<file path="src/rtl/hypercpu_mem_arbiter.sv">
// hypercpu_mem_arbiter: shares the single hypercpu memory port between the
// instruction fetch (if), load/store (ls) and debug/DMA (dbg) requesters.
// A request/done handshake replaces the old mclk-phase address mux. mem_ready
// provides wait states, and a bus timeout aborts an access the memory never finishes.
// Priority is ls > if > dbg. A dbg request that keeps losing grants is
// promoted to top priority after DBG_STARVE_MAX lost grants.
// Optional build macro HYPERCPU_MEM_ARB_STATS_EN adds saturating grant and
// wait-cycle counters. Without it those ports do not exist.
module hypercpu_mem_arbiter #(
  parameter int ADDR_W         = 32,
  parameter int DATA_W         = 32,
  parameter int DBG_STARVE_MAX = 8,
  parameter int TIMEOUT        = 16
) (
  input  logic              mclk,
  input  logic              reset,
  input  logic              if_req,
  input  logic [ADDR_W-1:0] if_addr,
  output logic [DATA_W-1:0] if_rdata,
  output logic              if_done,
  input  logic              ls_req,
  input  logic              ls_we,
  input  logic [ADDR_W-1:0] ls_addr,
  input  logic [DATA_W-1:0] ls_wdata,
  output logic [DATA_W-1:0] ls_rdata,
  output logic              ls_done,
  input  logic              dbg_req,
  input  logic              dbg_we,
  input  logic [ADDR_W-1:0] dbg_addr,
  input  logic [DATA_W-1:0] dbg_wdata,
  output logic [DATA_W-1:0] dbg_rdata,
  output logic              dbg_done,
  output logic [ADDR_W-1:0] mem_addr,
  output logic [DATA_W-1:0] mem_write,
  output logic              mem_write_enable,
  output logic              mem_valid,
  input  logic [DATA_W-1:0] mem_read,
  input  logic              mem_ready,
  output logic              timeout_err
`ifdef HYPERCPU_MEM_ARB_STATS_EN
  ,
  output logic [31:0]       stat_if_grants,
  output logic [31:0]       stat_ls_grants,
  output logic [31:0]       stat_dbg_grants,
  output logic [31:0]       stat_wait_cycles
`endif
);

  // Requester index used for the one-hot grant/owner vectors
  localparam int P_IF  = 0;
  localparam int P_LS  = 1;
  localparam int P_DBG = 2;

  localparam logic [7:0]         C_STARVE_MAX = 8'(DBG_STARVE_MAX);
  localparam logic [15:0]        C_TMO_LAST   = 16'(TIMEOUT - 1);
  // Abort pattern, zero-extended or truncated to the data width
  localparam logic [DATA_W+31:0] C_DEAD_EXT   = {{DATA_W{1'b0}}, 32'hDEADBEEF};
  localparam logic [DATA_W-1:0]  C_DEAD       = C_DEAD_EXT[DATA_W-1:0];

  typedef enum logic {
    S_IDLE   = 1'b0,
    S_ACCESS = 1'b1
  } state_t;

  state_t                     r_state;
  state_t                     w_state_next;
  logic [2:0]                 w_req;
  logic [2:0]                 w_grant;
  logic [2:0]                 r_owner;
  logic                       w_finish;
  logic                       w_abort;
  logic [ADDR_W-1:0]          w_sel_addr;
  logic [DATA_W-1:0]          w_sel_wdata;
  logic                       w_sel_we;
  logic [ADDR_W-1:0]          r_mem_addr;
  logic [DATA_W-1:0]          r_mem_write;
  logic                       r_mem_we;
  logic                       r_mem_valid;
  logic [7:0]                 r_starve_cnt;
  logic [15:0]                r_tmo_cnt;
  logic                       r_timeout_err;
  logic [2:0]                 w_done;
  logic [2:0][DATA_W-1:0]     w_rdata;

  genvar gi;

  assign w_req = {dbg_req, ls_req, if_req};

  // State register
  always_ff @(posedge mclk or negedge reset) begin
    if (!reset) begin
      r_state <= S_IDLE;
    end else begin
      r_state <= w_state_next;
    end
  end

  // Next state, arbitration winner and completion/abort decode
  always_comb begin
    w_state_next = r_state;
    w_grant      = 3'b000;
    w_finish     = 1'b0;
    w_abort      = 1'b0;
    case (r_state)
      S_IDLE: begin
        if (|w_req) begin
          w_state_next = S_ACCESS;
          if (dbg_req && (r_starve_cnt == C_STARVE_MAX)) begin
            w_grant[P_DBG] = 1'b1;
          end else if (ls_req) begin
            w_grant[P_LS] = 1'b1;
          end else if (if_req) begin
            w_grant[P_IF] = 1'b1;
          end else begin
            w_grant[P_DBG] = 1'b1;
          end
        end
      end
      S_ACCESS: begin
        // mem_ready takes precedence over a timeout in the same cycle
        if (mem_ready) begin
          w_finish     = 1'b1;
          w_state_next = S_IDLE;
        end else if (r_tmo_cnt == C_TMO_LAST) begin
          w_finish     = 1'b1;
          w_abort      = 1'b1;
          w_state_next = S_IDLE;
        end
      end
      default: w_state_next = S_IDLE;
    endcase
  end

  // Select the winner's request fields. Fetch never writes.
  always_comb begin
    w_sel_addr  = if_addr;
    w_sel_wdata = '0;
    w_sel_we    = 1'b0;
    if (w_grant[P_LS]) begin
      w_sel_addr  = ls_addr;
      w_sel_wdata = ls_wdata;
      w_sel_we    = ls_we;
    end else if (w_grant[P_DBG]) begin
      w_sel_addr  = dbg_addr;
      w_sel_wdata = dbg_wdata;
      w_sel_we    = dbg_we;
    end
  end

  // Bus register: load at grant, hold through ACCESS, drop strobes on finish
  always_ff @(posedge mclk or negedge reset) begin
    if (!reset) begin
      r_mem_addr  <= '0;
      r_mem_write <= '0;
      r_mem_we    <= 1'b0;
      r_mem_valid <= 1'b0;
      r_owner     <= 3'b000;
      r_tmo_cnt   <= '0;
    end else if (|w_grant) begin
      r_mem_addr  <= w_sel_addr;
      r_mem_write <= w_sel_wdata;
      r_mem_we    <= w_sel_we;
      r_mem_valid <= 1'b1;
      r_owner     <= w_grant;
      r_tmo_cnt   <= '0;
    end else if (w_finish) begin
      r_mem_valid <= 1'b0;
      r_mem_we    <= 1'b0;
    end else if (r_state == S_ACCESS) begin
      r_tmo_cnt <= r_tmo_cnt + 16'd1;
    end
  end

  // Count grants that dbg loses while it is waiting. A dbg grant or an idle dbg clears the count.
  always_ff @(posedge mclk or negedge reset) begin
    if (!reset) begin
      r_starve_cnt <= '0;
    end else if (r_state == S_IDLE) begin
      if (!dbg_req || w_grant[P_DBG]) begin
        r_starve_cnt <= '0;
      end else if ((w_grant[P_LS] || w_grant[P_IF]) && (r_starve_cnt != C_STARVE_MAX)) begin
        r_starve_cnt <= r_starve_cnt + 8'd1;
      end
    end
  end

  // Sticky timeout flag, cleared only by reset
  always_ff @(posedge mclk or negedge reset) begin
    if (!reset) begin
      r_timeout_err <= 1'b0;
    end else if (w_abort) begin
      r_timeout_err <= 1'b1;
    end
  end

  // Per-requester completion pulse and held read data
  for (gi = 0; gi < 3; gi++) begin : g_port
    logic              r_done;
    logic [DATA_W-1:0] r_rdata;

    // Pulse done for the owner on completion and capture its read data
    always_ff @(posedge mclk or negedge reset) begin
      if (!reset) begin
        r_done  <= 1'b0;
        r_rdata <= '0;
      end else begin
        r_done <= w_finish & r_owner[gi];
        if (w_finish && r_owner[gi]) begin
          if (w_abort) begin
            r_rdata <= C_DEAD;
          end else if (r_mem_we) begin
            r_rdata <= '0;
          end else begin
            r_rdata <= mem_read;
          end
        end
      end
    end

    assign w_done[gi]  = r_done;
    assign w_rdata[gi] = r_rdata;
  end

  assign if_done          = w_done[P_IF];
  assign ls_done          = w_done[P_LS];
  assign dbg_done         = w_done[P_DBG];
  assign if_rdata         = w_rdata[P_IF];
  assign ls_rdata         = w_rdata[P_LS];
  assign dbg_rdata        = w_rdata[P_DBG];
  assign mem_addr         = r_mem_addr;
  assign mem_write        = r_mem_write;
  assign mem_write_enable = r_mem_we;
  assign mem_valid        = r_mem_valid;
  assign timeout_err      = r_timeout_err;

`ifdef HYPERCPU_MEM_ARB_STATS_EN
  logic [3:0]       w_stat_inc;
  logic [3:0][31:0] w_stat_cnt;

  assign w_stat_inc = {(r_state == S_ACCESS) && !mem_ready,
                       w_grant[P_DBG], w_grant[P_LS], w_grant[P_IF]};

  for (gi = 0; gi < 4; gi++) begin : g_stat
    logic [31:0] r_cnt;

    // Saturating event counter
    always_ff @(posedge mclk or negedge reset) begin
      if (!reset) begin
        r_cnt <= '0;
      end else if (w_stat_inc[gi] && (r_cnt != 32'hFFFF_FFFF)) begin
        r_cnt <= r_cnt + 32'd1;
      end
    end

    assign w_stat_cnt[gi] = r_cnt;
  end

  assign stat_if_grants   = w_stat_cnt[0];
  assign stat_ls_grants   = w_stat_cnt[1];
  assign stat_dbg_grants  = w_stat_cnt[2];
  assign stat_wait_cycles = w_stat_cnt[3];
`endif

endmodule

</file>
<file path="config.mk">
export PLATFORM = ihp-sg13g2
export DESIGN_NAME = hypercpu_mem_arbiter
export DESIGN_NICKNAME = d
export VERILOG_FILES = /design/src/rtl/hypercpu_mem_arbiter.sv
export SDC_FILE = /design/constraint.sdc
export NUM_CORES = 1
export LEC_CHECK = 0
export BUFFER_PORTS_ARGS = -buffer_cell sg13g2_buf_2
export CORE_ASPECT_RATIO = 0.75
export CORE_MARGIN = 25
export CORE_UTILIZATION = 45
export DETAILED_ROUTE_END_ITERATION = 8
export PLACE_DENSITY_LB_ADDON = 0.2
export SKIP_CTS_REPAIR_TIMING = 1
export SYNTH_ARGS = -nofsm -noshare
export SYNTH_HDL_FRONTEND = slang
export SYNTH_SLANG_ARGS = --single-unit
</file>
<file path="constraint.sdc">
create_clock -name mclk -period 1.15 [get_ports mclk]
set_input_delay 0.0575 -clock mclk [delete_from_list [all_inputs] [get_ports mclk]]
set_output_delay 0.0575 -clock mclk [all_outputs]
set_load 0.1 [all_outputs]
</file>
==> results of run 1 <==
synthesized netlist by cell type:
cell and count:
dfrbpq_1 194, a221oi_1 32, inv_2 4, nor4_2 2, nand2b_1 1, nor3_2 6, nand3_1 11, buf_1 35
nor2b_2 1, inv_1 49, nor3_1 11, nor2b_1 3, nand3b_1 3, a21oi_2 25, and2_1 39, nor4_1 2
nor2_1 22, nand2_1 119, a21o_1 6, and4_1 3, a21oi_1 9, nand4_1 6, xor2_1 7, buf_2 17
buf_4 17, and3_1 4, xnor2_1 8, mux2_1 25, a22oi_1 37, nand2_2 1, or4_1 1, or2_1 3
o21ai_1 179, buf_8 6
report_power, final:
group          internal (mW)  switching, mW
sequential              12.7          0.948
clock                   4.14           2.10
combinational           4.07           12.1
total                   20.9           15.1
kinds of logic after synthesis:
group / count (synthesis) / synth area share, %
xor+xnor: 15 / 1.334
flops: 194 / 58.24
mux: 25 / 2.780
simple gates: 238 / 12.50
compound gates: 288 / 18.45
buf+inv: 128 / 6.694
worst max-delay path: cells and delay by family (launching register included):
kind / cells / cell delay (ps)
flops: 1 / 180
buf+inv: 2 / 210
compound gates: 3 / 420
simple gates: 2 / 360
placed cells by master, fill, tap and decap left out, drive strengths merged, types with 8 or more instances in the layout:
cell / netlist / routed
xnor2: 8 / 8
inv: 53 / 55
a221oi: 32 / 32
nor2: 22 / 22
o21ai: 179 / 179
dlygate4sd3: 0 / 175
and2: 39 / 39
mux2: 25 / 25
nand3: 11 / 11
dfrbpq: 194 / 194
buf: 75 / 625
a22oi: 37 / 37
a21oi: 34 / 34
nor3: 17 / 17
nand2: 120 / 120
per-layer routing:
| layer | vias to the layer above | GRT usage (%) | routed length [µm] |
|---|---|---|---|
| Metal4 | 10 | 0.1362 | 4189 |
| Metal5 | - | 0 | 92 |
| Metal1 | 4713 | - | - |
| Metal2 | 4656 | 24.55 | 28860 |
| Metal3 | 511 | 15.60 | 20760 |
sequential cells by signal, indices dropped and copies added, names as in the netlist:
register and count:
mem_valid 1, r_state 1, mem_write_enable 1, dbg_rdata 32
if_rdata 32, dbg_done 1, ls_rdata 32, r_tmo_cnt 16
if_done 1, mem_addr 32, r_owner 3, r_starve_cnt 8
mem_write 32, ls_done 1, timeout_err 1
layout make-up:
cell class	instances	area, µm²	share of cell area [%]
multi-input combinational	566	5786	22.13
clock buffer	50	1511	5.781
inverter	53	299.4	1.145
sequential	194	9509	36.37
timing repair buffer	750	9027	34.53
clock inverter	2	10.89	0.04164
worst max-delay path by stage:
stage	start	to	slack (ps)	depth (start not counted)
4_1_cts	r_state	mem_addr[15]	-200	9
3_5_place_dp	r_state	mem_addr[15]	-200	9
3_3_place_gp	r_tmo_cnt[7]	if_rdata[16]	-70	6
5_1_grt	r_starve_cnt[7]	mem_addr[16]	-190	7
2_1_floorplan	r_tmo_cnt[7]	dbg_rdata[17]	-60	6
6_report	r_starve_cnt[7]	mem_addr[20]	-150	7
through the flow:
step	instance area [µm²]	hold slack (ps)	TNS, ps
finish	26140	5.068	-10000
global route	26140	-3.357	-19530
CTS	22680	-143.2	-11130
detailed placement	21150	233.6	-9833
global placement	21140	239.4	-5260
floorplan	16360	138.8	-3126
==> impl_metrics.env, run 1 <==
export IMPL_skew_ps=6.610
export IMPL_worstReg2RegStart="r_starve_cnt[7]"
export IMPL_synth_cells=888
export IMPL_rsz0062_at_grt="true"
export IMPL_areaGrowthSynthToFinish_pct=60.21
export IMPL_whs_endpoint="mem_addr[19]"
export IMPL_firstDrtPassIters=5
export IMPL_setup_viol=156
export IMPL_cpMostUsedCell="o21ai_1"
export IMPL_synth_cell_area_mm2=0.01632
export IMPL_finalCritPeriodShare_pct=112.9
export IMPL_yosysTopAreaCellShare_pct=58.24
export IMPL_r2r_end="mem_addr[20]"
export IMPL_fin_ws_ps=-148.9
export IMPL_fill_cells=1426
export IMPL_status="complete, but fails checks"
export IMPL_port_buffers=365
export IMPL_drv_cap=0
export IMPL_wl_um=53900
export IMPL_synth_fp_nets=1088
export IMPL_ios=366
export IMPL_maxClockFrequency_mhz=769.9
export IMPL_post_place_ws_ps=-202.1
export IMPL_drive_above_1_share_pct=35.67
export IMPL_postRouteAntennaNets=0
export IMPL_final_core_util_pct=73.32
export IMPL_synth_top_cells_by_area="dfrbpq_1 (58%), o21ai_1 (10%), nand2_1 (5.3%)"
export IMPL_diodes=0
export IMPL_violations="max-fanout violations, negative setup slack"
export IMPL_clock_path_buffers=3
export IMPL_cpMaxStageDelayCell="and3_2"
export IMPL_clkSinkCount=194
export IMPL_yosys_area_top_type="dfrbpq_1"
export IMPL_postSynthAreaPerCell_um2=18.38
export IMPL_slew_headroom_pct=89.37
export IMPL_hold_viol=0
export IMPL_num_vias=9890
export IMPL_ys_seq_area_share_pct=58.24
export IMPL_cts_buffers=49
export IMPL_path_cells="nor4_2, and3_2, o21ai_1, buf_8, buf_16, a221oi_1, o21ai_1"
export IMPL_report_power_total_mw=36.04
export IMPL_dp_cells=1376
export IMPL_vdd_drop_max_v=0.02521
export IMPL_cp_start_kind="flop"
export IMPL_grt_start_max_net_pins=17
export IMPL_final_nets=1814
export IMPL_track_usage_pct=9.819
export IMPL_clockRootBuffer="buf_8"
export IMPL_hold_class="input pin to flop"
export IMPL_slew_viol_final=0
export IMPL_via_per_inst=6.124
export IMPL_die_w_um=269.9
export IMPL_row_count=43
export IMPL_r2r_slack_ps=-150
export IMPL_crit_fanout=8
export IMPL_worstHoldStart="dbg_addr[19]"
export IMPL_gp_congestion=0.6161
export IMPL_worst_setup_path_type="flop to flop"
export IMPL_period_minus_slack_ps=1299
export IMPL_fp_dieH_um=214.9
export IMPL_ys_warnings_count=1
export IMPL_initial_core_util_pct=45.77
export IMPL_grt_pass1_vias=8852
export IMPL_end_kind="flop"
export IMPL_drtIter0Drc=1013
export IMPL_ys_types=34
export IMPL_final_cell_count_no_fill=1615
export IMPL_drv_fanout=1
export IMPL_cpPeakStageDelay_ps=200
export IMPL_clk_pin_slew_worst_paths_ps=30
export IMPL_antenna_found_initial=0
export IMPL_drc=0
export IMPL_hold_path_depth=4
export IMPL_critPathRequiredTime_ps=1390
export IMPL_detail_route_wl_per_cell_um=33.38
export IMPL_power_leakage_nw=884.6
export IMPL_powerDensity_mw_per_mm2=1378
export IMPL_arrival_ps=1540
export IMPL_htreeDepth=5
export IMPL_tightest_slew_ps=266.6
export IMPL_ys_ff_latch=194
export IMPL_core_mm2=0.03565
export IMPL_r2r_cells=7
export IMPL_grt_pass1_wl_um=64840
export IMPL_cts_tree="built"
export IMPL_tapCellCount=0
export IMPL_die_area_mm2=0.05800
export IMPL_overflow=0
export IMPL_dp_hpwl_um=36280
export IMPL_clk_insertion_delay_late_ps=370
No activity file was read; power rests on OpenSTA's default activity.
==> run 2, diff against run 1 <==
--- a/config.mk
+++ b/config.mk
@@ -6,9 +6,11 @@
 export NUM_CORES = 1
 export LEC_CHECK = 0
 export BUFFER_PORTS_ARGS = -buffer_cell sg13g2_buf_2
+export CELL_PAD_IN_SITES_DETAIL_PLACEMENT = 0
+export CELL_PAD_IN_SITES_GLOBAL_PLACEMENT = 1
 export CORE_ASPECT_RATIO = 0.75
 export CORE_MARGIN = 25
-export CORE_UTILIZATION = 45
+export CORE_UTILIZATION = 36
 export DETAILED_ROUTE_END_ITERATION = 8
 export PLACE_DENSITY_LB_ADDON = 0.2
 export SKIP_CTS_REPAIR_TIMING = 1
==> impl_metrics.env, run 2 (synthesis results as in run 1) <==
export IMPL_status="complete, but fails checks"
export IMPL_violations="max-fanout violations, negative setup slack"
export IMPL_overflow=0
export IMPL_fill_cells=2307
export IMPL_cpMaxStageDelayCell="dfrbpq_2"
export IMPL_rsz0062_at_grt="true"
export IMPL_cp_num_buf_inv=4
export IMPL_fp_dieH_um=234.4
export IMPL_clkSinkCount=194
export IMPL_finalCritPeriodShare_pct=110.8
export IMPL_setup_viol=168
export IMPL_metal3_length_um=21130
export IMPL_initial_core_util_pct=36.67
export IMPL_final_common_cell="buf_2"
export IMPL_tapCellCount=0
export IMPL_worst_setup_path_type="flop to flop"
export IMPL_firstDrtPassIters=5
export IMPL_postRouteAntennaNets=0
export IMPL_grt_start_max_net_pins=17
export IMPL_via_per_inst=5.597
export IMPL_hold_viol=0
export IMPL_post_place_ws_ps=-122.2
export IMPL_grt_busiest_layer="Metal2"
export IMPL_areaGrowthSynthToFinish_pct=61.04
export IMPL_row_count=48
export IMPL_power_leakage_nw=1391
export IMPL_core_mm2=0.04450
export IMPL_detail_route_wl_per_cell_um=31.13
export IMPL_clockRootBuffer="buf_8"
export IMPL_maxClockFrequency_mhz=784.9
export IMPL_worstReg2RegStart="r_starve_cnt[0]"
export IMPL_grt_use_metal3_pct=13.79
export IMPL_cts_tree="built"
export IMPL_whs_endpoint="mem_addr[25]"
export IMPL_end_kind="flop"
export IMPL_final_nets=1829
export IMPL_port_buffers=365
export IMPL_period_minus_slack_ps=1274
export IMPL_diodes=0
export IMPL_die_area_mm2=0.06934
export IMPL_cp_top_family="buffers and inverters"
export IMPL_hold_path_depth=4
export IMPL_cpMostUsedCell="buf_1"
export IMPL_cp_num_cells=9
export IMPL_drv_fanout=1
export IMPL_ios=366
export IMPL_crit_fanout=8
export IMPL_num_vias=9123
export IMPL_path_cells="nor4_2, buf_1, nand3_1, buf_4, nand2_2, buf_1, buf_8, a221oi_1, o21ai_1"
export IMPL_fin_ws_ps=-124.1
export IMPL_skew_ps=6.538
export IMPL_grt_pass1_wl_um=67260
export IMPL_drc=0
export IMPL_vdd_drop_max_v=0.03159
export IMPL_tightest_slew_ps=246.2
export IMPL_cp_start_kind="flop"
export IMPL_grt_pass1_vias=8856
export IMPL_critPathRequiredTime_ps=1380
export IMPL_metal2_usage_pct=21.01
export IMPL_worstHoldStart="dbg_addr[25]"
export IMPL_die_w_um=295.8
export IMPL_antenna_found_initial=0
export IMPL_globalRoutemetal4Util_pct=0.08692
export IMPL_r2r_slack_ps=-120
export IMPL_drive_above_1_share_pct=35.71
export IMPL_fin_tns_setup_ps=-9110
export IMPL_drv_cap=0
export IMPL_clock_path_buffers=3
export IMPL_gp_congestion=0.5951
export IMPL_hold_class="input pin to flop"
export IMPL_htreeDepth=5
export IMPL_slew_headroom_pct=90.18
export IMPL_wl_metal2_um=28410
export IMPL_cts_buffers=49
export IMPL_clk_pin_slew_worst_paths_ps=30
export IMPL_wl_um=50740
export IMPL_arrival_ps=1510
export IMPL_track_usage_pct=8.526
export IMPL_wl_metal4_um=1195
export IMPL_r2r_cells=9
export IMPL_slew_viol_final=0
export IMPL_powerDensity_mw_per_mm2=1363
export IMPL_cpPeakStageDelay_ps=180
export IMPL_dp_hpwl_um=37780
export IMPL_clk_insertion_delay_late_ps=370
export IMPL_final_cell_mix="buf_2 (397), dfrbpq_1 (188), o21ai_1 (179), dlygate4sd3_1 (179), nand2_1 (119)"
export IMPL_drtIter0Drc=614
export IMPL_r2r_end="mem_addr[10]"
-- run 2: cell types whose count changed in the layout (fill, tap and decap cells not counted), moves of 2 or more --
cell,before,now
nor3_1,6,10
nor3_2,11,7
nor2b_2,1,3
nor2b_1,3,1
dlygate4sd3_1,175,179
dfrbpq_1,191,188
a21oi_2,26,28
dfrbpq_2,3,6
buf_1,104,112
buf_2,395,397
a21oi_1,8,6
-- run 2: how the worst max path moves through the flow --
stage / start / to / slack [ps]
CTS: r_starve_cnt[6] / mem_addr[6] / -120
detailed placement: r_starve_cnt[6] / mem_addr[6] / -120
global placement: r_starve_cnt[6] / mem_addr[2] / -100
global route: r_starve_cnt[0] / mem_addr[10] / -190
floorplan: r_tmo_cnt[7] / dbg_rdata[17] / -60
finish: r_starve_cnt[0] / mem_addr[10] / -120
-- run 2: metrics by stage --
| stage | instances | util (%) | total power [mW] | instance area [µm²] | hold WS (ps) |
|---|---|---|---|---|---|
| after floorplan | 888 | - | 24.73 | 16360 | 138.8 |
| after global routing | 1630 | 59.05 | 37.13 | 26280 | 1.904 |
| after CTS | 1430 | 50.80 | 35.17 | 22610 | -150.2 |
| final | 1630 | 59.05 | 35.81 | 26280 | 2.574 |
| after global placement | 1377 | 47.37 | 28.77 | 21080 | 252.1 |
| after detailed placement | 1378 | 47.38 | 28.85 | 21090 | 252.2 |
-- run 2: tightest hold or removal path, stage by stage --
cell	delay, ps
buf_2	60
and2_1	70
a221oi_1	100
o21ai_1	60
-- run 2: layout make-up --
class | count | area (µm²) | area share (%)
Clock buffer | 50 | 1511 | 5.751
Clock inverter | 2 | 10.89 | 0.04142
Inverter | 53 | 295.7 | 1.125
Multi-Input combinational cell | 566 | 5786 | 22.02
Sequential cell | 194 | 9515 | 36.21
Timing Repair Buffer | 765 | 9161 | 34.86
-- run 2: power by group --
| group | internal [mW] | total [mW] | switching, mW |
|---|---|---|---|
| combinational | 4.06 | 15.9 | 11.9 |
| sequential | 12.7 | 13.6 | 0.889 |
| clock | 4.14 | 6.27 | 2.12 |
| total | 20.9 | 35.8 | 14.9 |
-- run 2: per-layer routing --
layer	up-vias	share of wire [%]
Metal1	4726	-
Metal2	4275	56
Metal3	122	42
Metal4	0	2.4
Metal5	-	0
